==> config.mk <==
export PLATFORM = asap7
export DESIGN_NAME = esteira_empacotador
export DESIGN_NICKNAME = d
export VERILOG_FILES = /design/src/rtl/esteira_pkg.sv /design/src/rtl/esteira_sat_counter.sv /design/src/rtl/esteira_empacotador.sv
export SDC_FILE = /design/constraint.sdc
export NUM_CORES = 1
export LEC_CHECK = 0
export CORE_MARGIN = 1
export CORE_UTILIZATION = 50
export CORNER = TC
export DETAILED_ROUTE_END_ITERATION = 10
export DONT_BUFFER_PORTS = 1
export GPL_ROUTABILITY_DRIVEN = 1
export PLACE_DENSITY = 0.77
export SYNTH_ARGS = -nofsm -noshare
export SYNTH_HDL_FRONTEND = slang
export SYNTH_SLANG_ARGS = --single-unit
==> constraint.sdc <==
# times in ps, capacitances in fF
create_clock -name CLOCK -period 380 [get_ports CLOCK]
set_input_delay 76 -clock CLOCK [delete_from_list [all_inputs] [get_ports CLOCK]]
set_output_delay 76 -clock CLOCK [all_outputs]
set_load 2 [all_outputs]
==> src/rtl/esteira_pkg.sv <==
// rtl/esteira_pkg.sv - shared types and constants for the end-of-line boxing controller
package esteira_pkg;

    // Boxing FSM states
    typedef enum logic [1:0] {
        FILL      = 2'd0,
        FULL_WAIT = 2'd1,
        SWAP      = 2'd2
    } esteira_state_t;

    // Default belt length (occupancy vector width)
    localparam int N_POS_DEFAULT = 10;

    // Width of the in-box item counter (box sizes up to 15)
    localparam int BOX_W = 4;

endpackage

==> src/rtl/esteira_sat_counter.sv <==
// rtl/esteira_sat_counter.sv - saturating up-counter with synchronous clear
module esteira_sat_counter #(
    parameter int             W       = 4,
    parameter logic [W-1:0]   MAX_VAL = '1
) (
    input  logic         clk,
    input  logic         rst,
    input  logic         en,
    input  logic         clr,
    output logic [W-1:0] cnt
);

    // Clear has priority over counting; counting stops at MAX_VAL
    always_ff @(posedge clk or posedge rst) begin
        if (rst) begin
            cnt <= '0;
        end else if (clr) begin
            cnt <= '0;
        end else if (en && (cnt != MAX_VAL)) begin
            cnt <= cnt + 1'b1;
        end
    end

endmodule

==> src/rtl/esteira_empacotador.sv <==
// rtl/esteira_empacotador.sv - box filling, belt stop/swap, jam and overflow flags; ESTEIRA_STATS_EN enables total_count
module esteira_empacotador
    import esteira_pkg::*;
#(
    parameter int N_POS       = N_POS_DEFAULT,
    parameter int BOX_SIZE    = 6,
    parameter int SWAP_CYCLES = 4,
    parameter int JAM_STEPS   = 3,
    parameter int TOTAL_W     = 16
) (
    input  logic               CLOCK,
    input  logic               RESET,
    input  logic [N_POS-1:0]   Q,
    input  logic               step,
    input  logic               box_ack,
    input  logic               clear_err,
    output logic               belt_run,
    output logic               box_full,
    output logic [BOX_W-1:0]   box_count,
    output logic               jam,
    output logic               ovf,
    output logic [TOTAL_W-1:0] total_count
);

    localparam int SW_W = (SWAP_CYCLES > 1) ? $clog2(SWAP_CYCLES) : 1;
    localparam int JW   = $clog2(JAM_STEPS + 1);

    esteira_state_t  state;
    logic [SW_W-1:0] swap_cnt;
    logic [JW-1:0]   jam_cnt;

    logic exit_ev;
    logic belt_full;
    logic jam_set;
    logic ovf_set;

    assign exit_ev   = step & Q[N_POS-1];
    assign belt_full = &Q;
    // The step that brings the run of full steps to JAM_STEPS raises the flag
    assign jam_set   = step & belt_full & (jam_cnt >= JW'(JAM_STEPS - 1));
    // An item leaving while the belt should be stopped cannot go in the box
    assign ovf_set   = exit_ev & (state != FILL);

    // Counts consecutive belt steps with every position occupied
    esteira_sat_counter #(
        .W       (JW),
        .MAX_VAL (JW'(JAM_STEPS))
    ) u_jam_cnt (
        .clk (CLOCK),
        .rst (RESET),
        .en  (step & belt_full),
        .clr (clear_err | (step & ~belt_full)),
        .cnt (jam_cnt)
    );

`ifdef ESTEIRA_STATS_EN
    // Total delivered items, saturating rather than wrapping
    esteira_sat_counter #(
        .W       (TOTAL_W),
        .MAX_VAL ({TOTAL_W{1'b1}})
    ) u_total_cnt (
        .clk (CLOCK),
        .rst (RESET),
        .en  (exit_ev),
        .clr (1'b0),
        .cnt (total_count)
    );
`else
    assign total_count = '0;
`endif

    // Boxing FSM: fill, wait for the operator ack, then hold the belt for the swap
    always_ff @(posedge CLOCK or posedge RESET) begin
        if (RESET) begin
            state     <= FILL;
            belt_run  <= 1'b1;
            box_full  <= 1'b0;
            box_count <= '0;
            swap_cnt  <= '0;
        end else begin
            case (state)
                FILL: begin
                    if (exit_ev) begin
                        if (box_count + 1'b1 == BOX_W'(BOX_SIZE)) begin
                            box_count <= BOX_W'(BOX_SIZE);
                            state     <= FULL_WAIT;
                            belt_run  <= 1'b0;
                            box_full  <= 1'b1;
                        end else begin
                            box_count <= box_count + 1'b1;
                        end
                    end
                end
                FULL_WAIT: begin
                    if (box_ack) begin
                        state     <= SWAP;
                        box_count <= '0;
                        box_full  <= 1'b0;
                        swap_cnt  <= SW_W'(SWAP_CYCLES - 1);
                    end
                end
                SWAP: begin
                    if (swap_cnt == '0) begin
                        state    <= FILL;
                        belt_run <= 1'b1;
                    end else begin
                        swap_cnt <= swap_cnt - 1'b1;
                    end
                end
                default: begin
                    state     <= FILL;
                    belt_run  <= 1'b1;
                    box_full  <= 1'b0;
                    box_count <= '0;
                end
            endcase
        end
    end

    // Sticky error flags; a set condition beats a simultaneous clear
    always_ff @(posedge CLOCK or posedge RESET) begin
        if (RESET) begin
            jam <= 1'b0;
            ovf <= 1'b0;
        end else begin
            jam <= jam_set | (jam & ~clear_err);
            ovf <= ovf_set | (ovf & ~clear_err);
        end
    end

endmodule
==> results of run 1 <==
==> power by group through the flow <==
stage          combinational (uW)  clock, uW  sequential, uW
3_5_place_dp                 58.3          0            74.3
3_3_place_gp                 57.0          0            73.8
5_1_grt                      62.1       22.9            74.8
4_1_cts                      58.6       21.4            73.0
6_report                     58.5       21.1            73.0
2_1_floorplan                58.1          0            70.4
==> layout make-up <==
type | instances | area (um2)
tap | 34 | 0.991
sequential | 14 | 5.31
inverter | 18 | 0.802
fill | 125 | 9.07
clock buffer | 3 | 0.219
tie | 30 | 1.31
multi-input combinational | 44 | 4.61
==> worst max-delay path by stage <==
stage,slack [ps],to
after detailed placement,132,state[0]
after global routing,127,state[0]
after CTS,134,state[0]
after floorplan,165,state[0]
after global placement,136,state[0]
final,132,state[0]
==> sequential cells by signal, indices dropped and copies added, names as in the netlist <==
register / cells
box_count: 4
state: 2
swap_cnt: 2
u_jam_cnt.cnt: 2
belt_run: 1
box_full: 1
jam: 1
ovf: 1
==> cell usage in the layout, fill, tap and decap left out, drive strengths merged <==
cell	netlist	routed
AND3	1	1
OAI22	1	1
NOR2	1	1
OR5	1	1
DFFASRHQN	14	14
AND2	2	2
AND4	4	4
OAI21	4	4
NAND2	6	6
OA21	2	2
AO21	6	6
XNOR2	1	1
INV	18	18
OA211	4	4
OR4	2	2
TIELO	1	16
TIEHI	1	14
OR3	5	5
AO32	4	4
BUF	17	3
==> per-layer routing <==
layer	part of all wire, %	vias to the layer above	global-route usage (%)
M7	0	-	0
M6	0	0	0
M5	11	0	4.82
M4	10	29	2.92
M3	46	61	11.3
M2	32	425	11.2
M1	-	301	-
==> logic make-up after synthesis <==
group	count (synthesis)
XOR/XNOR	1
flip-flops	14
AO/OA/AOI/OAI	21
other	2
buffers and inverters	35
AND/OR/NAND/NOR	22
==> stage by stage <==
stage / cells / instance area, um2 / worst slack, ps / utilization (%) / hold slack (ps)
floorplan: 123 / 13.3 / 165 / - / 54.9
global placement: 140 / 13.0 / 136 / 58.4 / 56.9
detailed placement: 140 / 13.0 / 132 / 58.4 / 58.0
CTS: 143 / 13.2 / 134 / 59.3 / 38.3
global route: 143 / 13.2 / 127 / 59.3 / 36.5
finish: 143 / 13.2 / 132 / 59.3 / 38.1
==> summary.txt, run 1 <==
Logic synthesis
  – Synth warn: 1
  – Main synth FF type: DFFASRHQNx1
  – Yosys reg bits: 14
  – Simple-gate share of the synthesized area: 18.0%
  – Cell taking the most area after synthesis: DFFASRHQNx1
  – XOR/XNOR share of the synthesized area: 1.33%
  – Synth top area cells: DFFASRHQNx1 44%, BUFx2 9.7%, INVx1 6.2%, AO21x1 4.4%, AO32x1 3.9%
  – Cell Area, Synth: 12.1 um2
  – Adder-cell share of the synthesized area: 0%
  – Async S/R FF share, synth: 100%
  – Most frequent cell after synthesis: INVx1
  – Unique masters post-synth: 24
  – Seq/Total Area, Yosys: 44.0%
  – Largest family of logic cells by synthesized area: compound AO/OA/AOI/OAI gates
  – Syn Inst Count: between 90 and 100
  – Compound-gate portion of the synthesized area: 18.9%
  – Yosys top cell area share: 44.0%
  – Synth top cells by count: 17 x INVx1, 16 x BUFx2, 14 x DFFASRHQNx1
  – Syn avg cell area: 0.127 um2

Die
  – Rows: 17
  – Die area: roughly 48 um2
  – Ports: 39
  – Core Box Area: between 20 and 25 um2
  – Die Y-Extent: about 6.9 um
  – Initial Util: 54.1%
  – Die W: 6.91 um

CTS
  – Worst skew pair latency: approximately 42 ps
  – CTS tree: done
  – Clock Sinks: 14
  – H-Tree Depth: 1
  – Post-CTS setup buffer count: 0
  – Post-CTS resize count: 0
  – CTS hold repair buffers: 0
  – Clock tree buffer depth: 2
  – Root Buffer: BUFx2
  – CTS Buf Count: 3
  – Reg clk slew, reported paths: approximately 24 ps

Timing
  – Final TNS setup: 0 ps
  – Final min period: 248 ps
  – Final setup viols: 0
  – Hold Violations, Final: 0
  – RSZ-0062 raised after global routing: false
  – Slew Limit Headroom: 62.8%
  – Fmax: around 4000 MHz
  – Ratio of final minimum period to clock period: between 60% and 70%
  – Slew Limit Fails: 0
  – Slew @ Worst Pin: 119 ps
  – Clk_skew: a little under 3 ps

Pwr
  – LEAKAGE: 0.00731 uW
  – NetSw: 62.9 uW
  – Comb pwr share: 38.3%
  – Clock Power Share: 13.9%
  – Tot Pwr: 153 uW
  – Sequential share of power: 47.8%
  – Pwr dens: 11500 nW/um2
  – Worst vdd ir: 4450 uV
  – Sw Ratio: 41.2%
  – Internal Power: 89.7 uW

Detailed routing
  – DRC Markers: 0
  – Final antenna-violating net count: 0
  – Routed WL: 221 um
  – Routed vias/inst: 5.71
  – Routed len/inst: 1.55 um
  – M4 WL: 22 um
  – DRT M2 WL: 71 um
  – Vias: 816
  – M3 wire len: about 100 um
  – 1st-iter DRT viols: 10
  – First-pass iteration count of the detailed router: 2

Critical path
  – Critical Path AT: 274 ps
  – Reg2reg path depth: 4
  – Worst Setup SP: state[0]
  – Setup crit end kind: flop
  – Critical path, cell by cell: NAND2x1 > OR3x1 > OR4x2 > NAND2x2
  – Worst-path maximum fanout: 11
  – Critical Path RT: ~400 ps
  – Reg-to-reg slack, setup: 132 ps
  – Crit path buf inv count: 0
  – Worst r2r dst: state[0]
  – Critical Path Source Type: flop
  – CP delay by family, top: simple AND/OR/NAND/NOR gates
  – Reg-to-Reg Start: state[0]
  – CP Class: flop to flop
  – CP max stage cell: DFFASRHQNx1
  – Crit-path max cell delay: slightly below 100 ps
  – Number of cells on the critical path: 4

GRT
  – GRT Util Overall: approximately 6%
  – First-pass GRT wire length: roughly 380 um
  – Pin count of the biggest net entering global routing: 15
  – Vias in the first global route: 853
  – Grt ovf: 0

Hold path
  – Hold Path Sink: ovf
  – Hold path startpoint: Q[9]
  – WHS Path Cells: 1
  – Worst Hold Class: input port to flop

Cells and area
  – Area grow syn2layout: 9.79%
  – ANT cells: 0
  – Layout Nets: 126
  – Proportion of layout cells with a drive suffix above 1: 14.7%

Placement
  – DP HPWL: 178 um
  – RD Place Congestion: 0.484
  – Port Buf Inserts: 0

Flow run
  – Max cap viols: 0

Run status
  – Status: completed
(Power assumes the default switching activity.)
==> run 2: changes to the inputs <==
- ABC_AREA: not set -> 1
- clock period: 380 -> 260 ps (I/O delays scaled with it)
==> summary.txt, run 2 <==
Logic synthesis
  – Seq/Total Area, Yosys: 37.8%
  – Synth top cells by count: 16 x BUFx2, 16 x INVx1, 15 x NAND2x1
  – Cell taking the most area after synthesis: DFFASRHQNx1
  – Synth warn: 1
  – Main synth FF type: DFFASRHQNx1
  – Yosys reg bits: 14
  – Yosys top cell area share: 37.8%
  – Compound-gate portion of the synthesized area: 20.4%
  – Unique masters post-synth: 26
  – Syn avg cell area: between 0.1 and 0.15 um2
  – Adder-cell share of the synthesized area: 0%
  – Largest family of logic cells by synthesized area: simple AND/OR/NAND/NOR gates
  – Cell Area, Synth: 14.0 um2
  – Synth top area cells: DFFASRHQNx1 38%, OAI21x1 11%, NAND2x1 9.4%, BUFx2 8.3%, INVx1 5.0%
  – Syn Inst Count: 113
  – Async S/R FF share, synth: 100%
  – Simple-gate share of the synthesized area: 24.7%
  – XOR/XNOR share of the synthesized area: about 1.1%

Critical path
  – Reg-to-reg slack, setup: 34 ps
  – CP max stage cell: DFFASRHQNx1
  – Setup crit end kind: flop
  – Worst-path maximum fanout: 5
  – Crit-path max cell delay: approximately 83 ps
  – CP delay by family, top: compound AO/OA/AOI/OAI gates
  – Critical path, cell by cell: NAND2x2 > INVx2 > AO21x2 > AO21x2 > OAI21x1
  – Crit path buf inv count: 1
  – CP Class: flop to flop
  – Critical Path Source Type: flop
  – Critical Path RT: 285 ps
  – Most frequent CP cell: AO21x2
  – Critical Path AT: ~250 ps

CTS
  – H-Tree Depth: 1
  – Post-CTS resize count: 0
  – Root Buffer: BUFx2
  – Clock Sinks: 14
  – Clock tree buffer depth: 2
  – Worst skew pair latency: 42 ps
  – CTS Buf Count: 3
  – CTS tree: done
  – Reg clk slew, reported paths: 26 ps

Pwr
  – Pwr dens: around 16000 nW/um2
  – LEAKAGE: 0.00909 uW
  – Worst vdd ir: approximately 9500 uV
  – Tot Pwr: 256 uW

Timing
  – RSZ-0062 raised after global routing: false
  – Slew Limit Headroom: 82.0%
  – Fmax: 4430 MHz
  – Final setup viols: 0
  – Final min period: 226 ps
  – Slew Limit Fails: 0
  – Ratio of final minimum period to clock period: 86.8%
  – Hold Violations, Final: 0
  – Slew @ Worst Pin: 57.6 ps
  – Final TNS setup: 0 ps
  – Clk_skew: 2.81 ps

GRT
  – GRT Util Overall: 5.82%
  – Vias in the first global route: roughly 950
  – Pin count of the biggest net entering global routing: 15
  – Grt ovf: 0
  – First-pass GRT wire length: 389 um

Detailed routing
  – M3 wire len: 108 um
  – Final antenna-violating net count: 0
  – First-pass iteration count of the detailed router: 2
  – 1st-iter DRT viols: 6
  – DRC Markers: 0
  – Routed len/inst: 1.38 um
  – Routed WL: about 230 um
  – M4 WL: 37 um
  – DRT M2 WL: 66 um
  – Routed vias/inst: 5.49
  – Vias: just over 900

Cells and area
  – Most flops, register: box_count
  – ANT cells: 0
  – Layout Nets: 146
  – Proportion of layout cells with a drive suffix above 1: 12.3%
  – Most frequent cells in the layout: 16 x INVx1, 16 x TIELOx1, 15 x NAND2x1, 14 x DFFASRHQNx1, 14 x TIEHIx1
  – Final Instance Count excl. Fillers: 168
  – Max reg flops: 4
  – Area grow syn2layout: 11.6%

Die
  – Core Box Area: around 27 um2
  – Die Y-Extent: between 7 and 8 um
  – Die area: 53.2 um2
  – Ports: 39
  – Initial Util: 52.2%
  – Rows: 19
  – Die W: 7.30 um

Placement
  – Port Buf Inserts: 0
  – Placed cells: 163
  – DP HPWL: 201 um
  – RD Place Congestion: 0.487

Run status
  – Status: completed

Flow run
  – Max cap viols: 0

Hold path
  – Worst Hold Class: input port to async pin
-- run 2: logic make-up after synthesis --
family | Yosys count
AO/OA/AOI/OAI | 26
other | 2
flip-flops | 14
AND/OR/NAND/NOR | 34
XOR/XNOR | 1
buffers and inverters | 36
-- run 2: final timing paths --
kind,from,end,cells after the start
min reg2reg,jam,jam,1
min in group CLOCK,Q[9],ovf,1
max reg2reg,state[0],box_count[1],5
max,state[0],box_count[1],5
min,RESET,swap_cnt[0],2
max in group asynchronous,RESET,belt_run,2
-- run 2: power by group --
group	leakage, uW	switching (uW)	internal, uW	total, uW
combinational	0.00641	72.3	39.9	112
sequential	0.00223	20.3	78.0	98.3
clock	0.000443	20.9	24.7	45.6
total	0.00909	113	143	256
-- run 2: area by class of cell --
class | count | area (um2)
well taps | 38 | 1.11
repair buffers | 2 | 0.160
flip-flops and latches | 14 | 5.31
clock buffers | 4 | 0.394
multi-input cells | 61 | 6.49
fillers | 155 | 11.2
inverters | 19 | 0.889
tie cells | 30 | 1.31
-- run 2: repair_timing --
action | in CTS | in global routing
hold buffers | 1 | 0
hold endpoints to repair | 1 | 0
setup buffers | 0 | 0
-- run 2: routing by layer --
metal	track usage [%]	share of wire (%)	vias up
M4	3.57	16	25
M2	10.3	28	476
M5	2.49	8.6	0
M6	0	0	0
M1	-	-	343
M7	0	0	-
M3	12.2	47	79
-- run 2: through the flow --
stage / util [%] / worst slack [ps] / area [um2] / hold slack [ps]
2_1_floorplan: - / 44.6 / 15.3 / 47.7
3_3_place_gp: 56.5 / 38.5 / 15.2 / 48.3
3_5_place_dp: 56.5 / 34.8 / 15.2 / 48.6
4_1_cts: 58.3 / 34.5 / 15.7 / 9.25
5_1_grt: 58.3 / 27.3 / 15.7 / 8.02
6_report: 58.3 / 34.2 / 15.7 / 8.68
==> run 3: changes to the inputs <==
--- a/config.mk
+++ b/config.mk
@@ -8,4 +8,5 @@
 export ABC_AREA = 1
+export CORE_ASPECT_RATIO = 0.5
 export CORE_MARGIN = 1
-export CORE_UTILIZATION = 50
+export CORE_UTILIZATION = 43
 export CORNER = TC
@@ -14,3 +15,3 @@
 export GPL_ROUTABILITY_DRIVEN = 1
-export PLACE_DENSITY = 0.77
+export PLACE_DENSITY = 0.69
 export SYNTH_ARGS = -nofsm -noshare
==> constraint.sdc (replaced) <==
# times in ps, capacitances in fF
create_clock -name CLOCK -period 260 [get_ports CLOCK]
set_input_delay 65 -clock CLOCK [delete_from_list [all_inputs] [get_ports CLOCK]]
set_output_delay 65 -clock CLOCK [all_outputs]
set_load 2 [all_outputs]
==> summary.txt, run 3 (synthesized netlist as in run 2, its figures left out) <==
Run status
  – Status: completed

Pwr
  – Sequential share of power: 39.2%
  – Comb pwr share: approximately half
  – Pwr dens: 16100 nW/um2
  – Clock Power Share: 12.7%
  – LEAKAGE: roughly 0.0089 uW
  – NetSw: roughly 110 uW
  – Internal Power: 132 uW
  – Worst vdd ir: 2440 uV
  – Sw Ratio: 46.0%

CTS
  – CTS hold repair buffers: 0
  – CTS tree: done
  – Worst skew pair latency: 41 ps
  – Post-CTS resize count: 0
  – Clock tree buffer depth: 2
  – CTS Buf Count: 3
  – Root Buffer: BUFx2
  – Reg clk slew, reported paths: 24 ps
  – Post-CTS setup buffer count: 0
  – Clock Sinks: 14
  – H-Tree Depth: 1

Critical path
  – Reg-to-Reg Start: state[0]
  – CP max stage cell: DFFASRHQNx1
  – Crit path buf inv count: 1
  – Worst-path maximum fanout: 5
  – CP Class: flop to flop
  – Critical Path Source Type: flop
  – Worst Setup SP: state[0]
  – Reg2reg path depth: 5
  – Critical Path RT: 285 ps
  – CP delay by family, top: compound AO/OA/AOI/OAI gates
  – Most frequent CP cell: AO21x2
  – Critical Path AT: 249 ps
  – Setup crit end kind: flop
  – Crit-path max cell delay: 82 ps
  – Worst r2r dst: box_count[3]
  – Reg-to-reg slack, setup: 35 ps
  – Critical path, cell by cell: NAND2x2 > INVx2 > AO21x2 > AO21x2 > OAI21x1

Cells and area
  – Area grow syn2layout: 8.42%
  – Final Instance Count excl. Fillers: 157
  – Most flops, register: box_count
  – Fill cells: 173
  – Layout Nets: between 100 and 150
  – Finished Cell Area: 15.2 um2
  – Most frequent cells in the layout: 16 x INVx1, 16 x TIELOx1, 15 x NAND2x1, 14 x DFFASRHQNx1, 14 x TIEHIx1
  – Max reg flops: 4
  – ANT cells: 0
  – Finished Core Util: 50.0%
  – Proportion of layout cells with a drive suffix above 1: 11.6%

Hold path
  – Hold Path Sink: jam
  – Worst Hold Class: input port to flop
  – Hold path startpoint: clear_err
  – WHS Path Cells: 1

Die
  – Initial Util: approximately 46%
  – Ports: 39
  – Core Box Area: 30.4 um2
  – Die area: 60.8 um2
  – Die Y-Extent: slightly above 6 um
  – Rows: 14
  – Die W: ~10 um

Timing
  – Final min period: 225 ps
  – Final setup viols: 0
  – Hold Violations, Final: 0
  – Ratio of final minimum period to clock period: ~86%
  – Slew @ Worst Pin: 57.6 ps
  – Slew Limit Fails: 0
  – Clk_skew: 3.02 ps
  – Fmax: ~4400 MHz
  – RSZ-0062 raised after global routing: false
  – Final TNS setup: 0 ps
  – Final hold slack: approximately 12 ps
  – Slew Limit Headroom: 82.0%

Placement
  – RD Place Congestion: 0.517
  – Port Buf Inserts: 0
  – Placed cells: between 150 and 200
  – Area after DPL: 15.0 um2
  – DP HPWL: 202 um

Detailed routing
  – Final antenna-violating net count: 0
  – M4 WL: 36 um
  – Routed vias/inst: between 5 and 6
  – Routed WL: 231 um
  – Vias: 876
  – First-pass iteration count of the detailed router: 2
  – 1st-iter DRT viols: 9
  – Routed len/inst: 1.47 um
  – DRC Markers: 0
  – DRT M2 WL: about 78 um
  – M3 wire len: 99 um

GRT
  – Grt ovf: 0
  – Vias in the first global route: 889
  – First-pass GRT wire length: ~390 um
  – GRT Util Overall: ~5.2%
  – Pin count of the biggest net entering global routing: 15

Flow run
  – Max cap viols: 0
==> run 3: changes by cell type in the layout (fill, tap and decap cells not counted) <==
cell   before  now
BUFx2       4    3
BUFx8       1    0
BUFx3       1    2
==> run 3: how the worst max path moves through the flow <==
stage,endpoint,cells past startpoint,slack (ps)
4_1_cts,box_count[3],5,35
2_1_floorplan,box_count[0],5,45
5_1_grt,box_count[3],5,30
6_report,box_count[3],5,35
3_5_place_dp,box_count[3],5,35
3_3_place_gp,box_count[3],5,38
==> run 3: routing by layer <==
layer	up-vias	part of all wire, %	GRT usage (%)
M2	461	34	9.06
M4	15	16	4.46
M1	342	-	-
M5	0	7.4	2.24
M3	58	43	9.86
M7	-	0	0
M6	0	0	0
==> run 3: worst reg2reg max path: cells and delay by family (launching register included) <==
kind / cells / stage delay [ps]
buf+inv: 1 / 10
flops: 1 / 82
simple gates: 1 / 32
compound gates: 3 / 85
==> run 3: layout make-up <==
cell class / count / area [um2] / area share, %
clock buffers: 3 / 0.219 / 1.44
inverters: 19 / 0.889 / 5.85
multi-input cells: 61 / 6.49 / 42.7
flip-flops and latches: 14 / 5.31 / 34.9
well taps: 28 / 0.816 / 5.37
tie cells: 30 / 1.31 / 8.63
repair buffers: 2 / 0.175 / 1.15
==> run 3: power by group through the flow <==
| stage | registers (uW) | logic (uW) | clock network (uW) |
|---|---|---|---|
| floorplan | 98.1 | 108 | 0 |
| finish | 96.0 | 118 | 31.1 |
| detailed placement | 98.0 | 118 | 0 |
| global placement | 97.1 | 118 | 0 |
| global route | 97.5 | 125 | 33.8 |
| CTS | 96.2 | 118 | 31.5 |
==> run 3: through the flow <==
| step | setup WS [ps] | power (uW) |
|---|---|---|
| after global placement | 37.6 | 215 |
| after CTS | 35.0 | 246 |
| after detailed placement | 34.8 | 216 |
| after floorplan | 44.6 | 206 |
| after global routing | 29.8 | 256 |
| final | 35.3 | 245 |
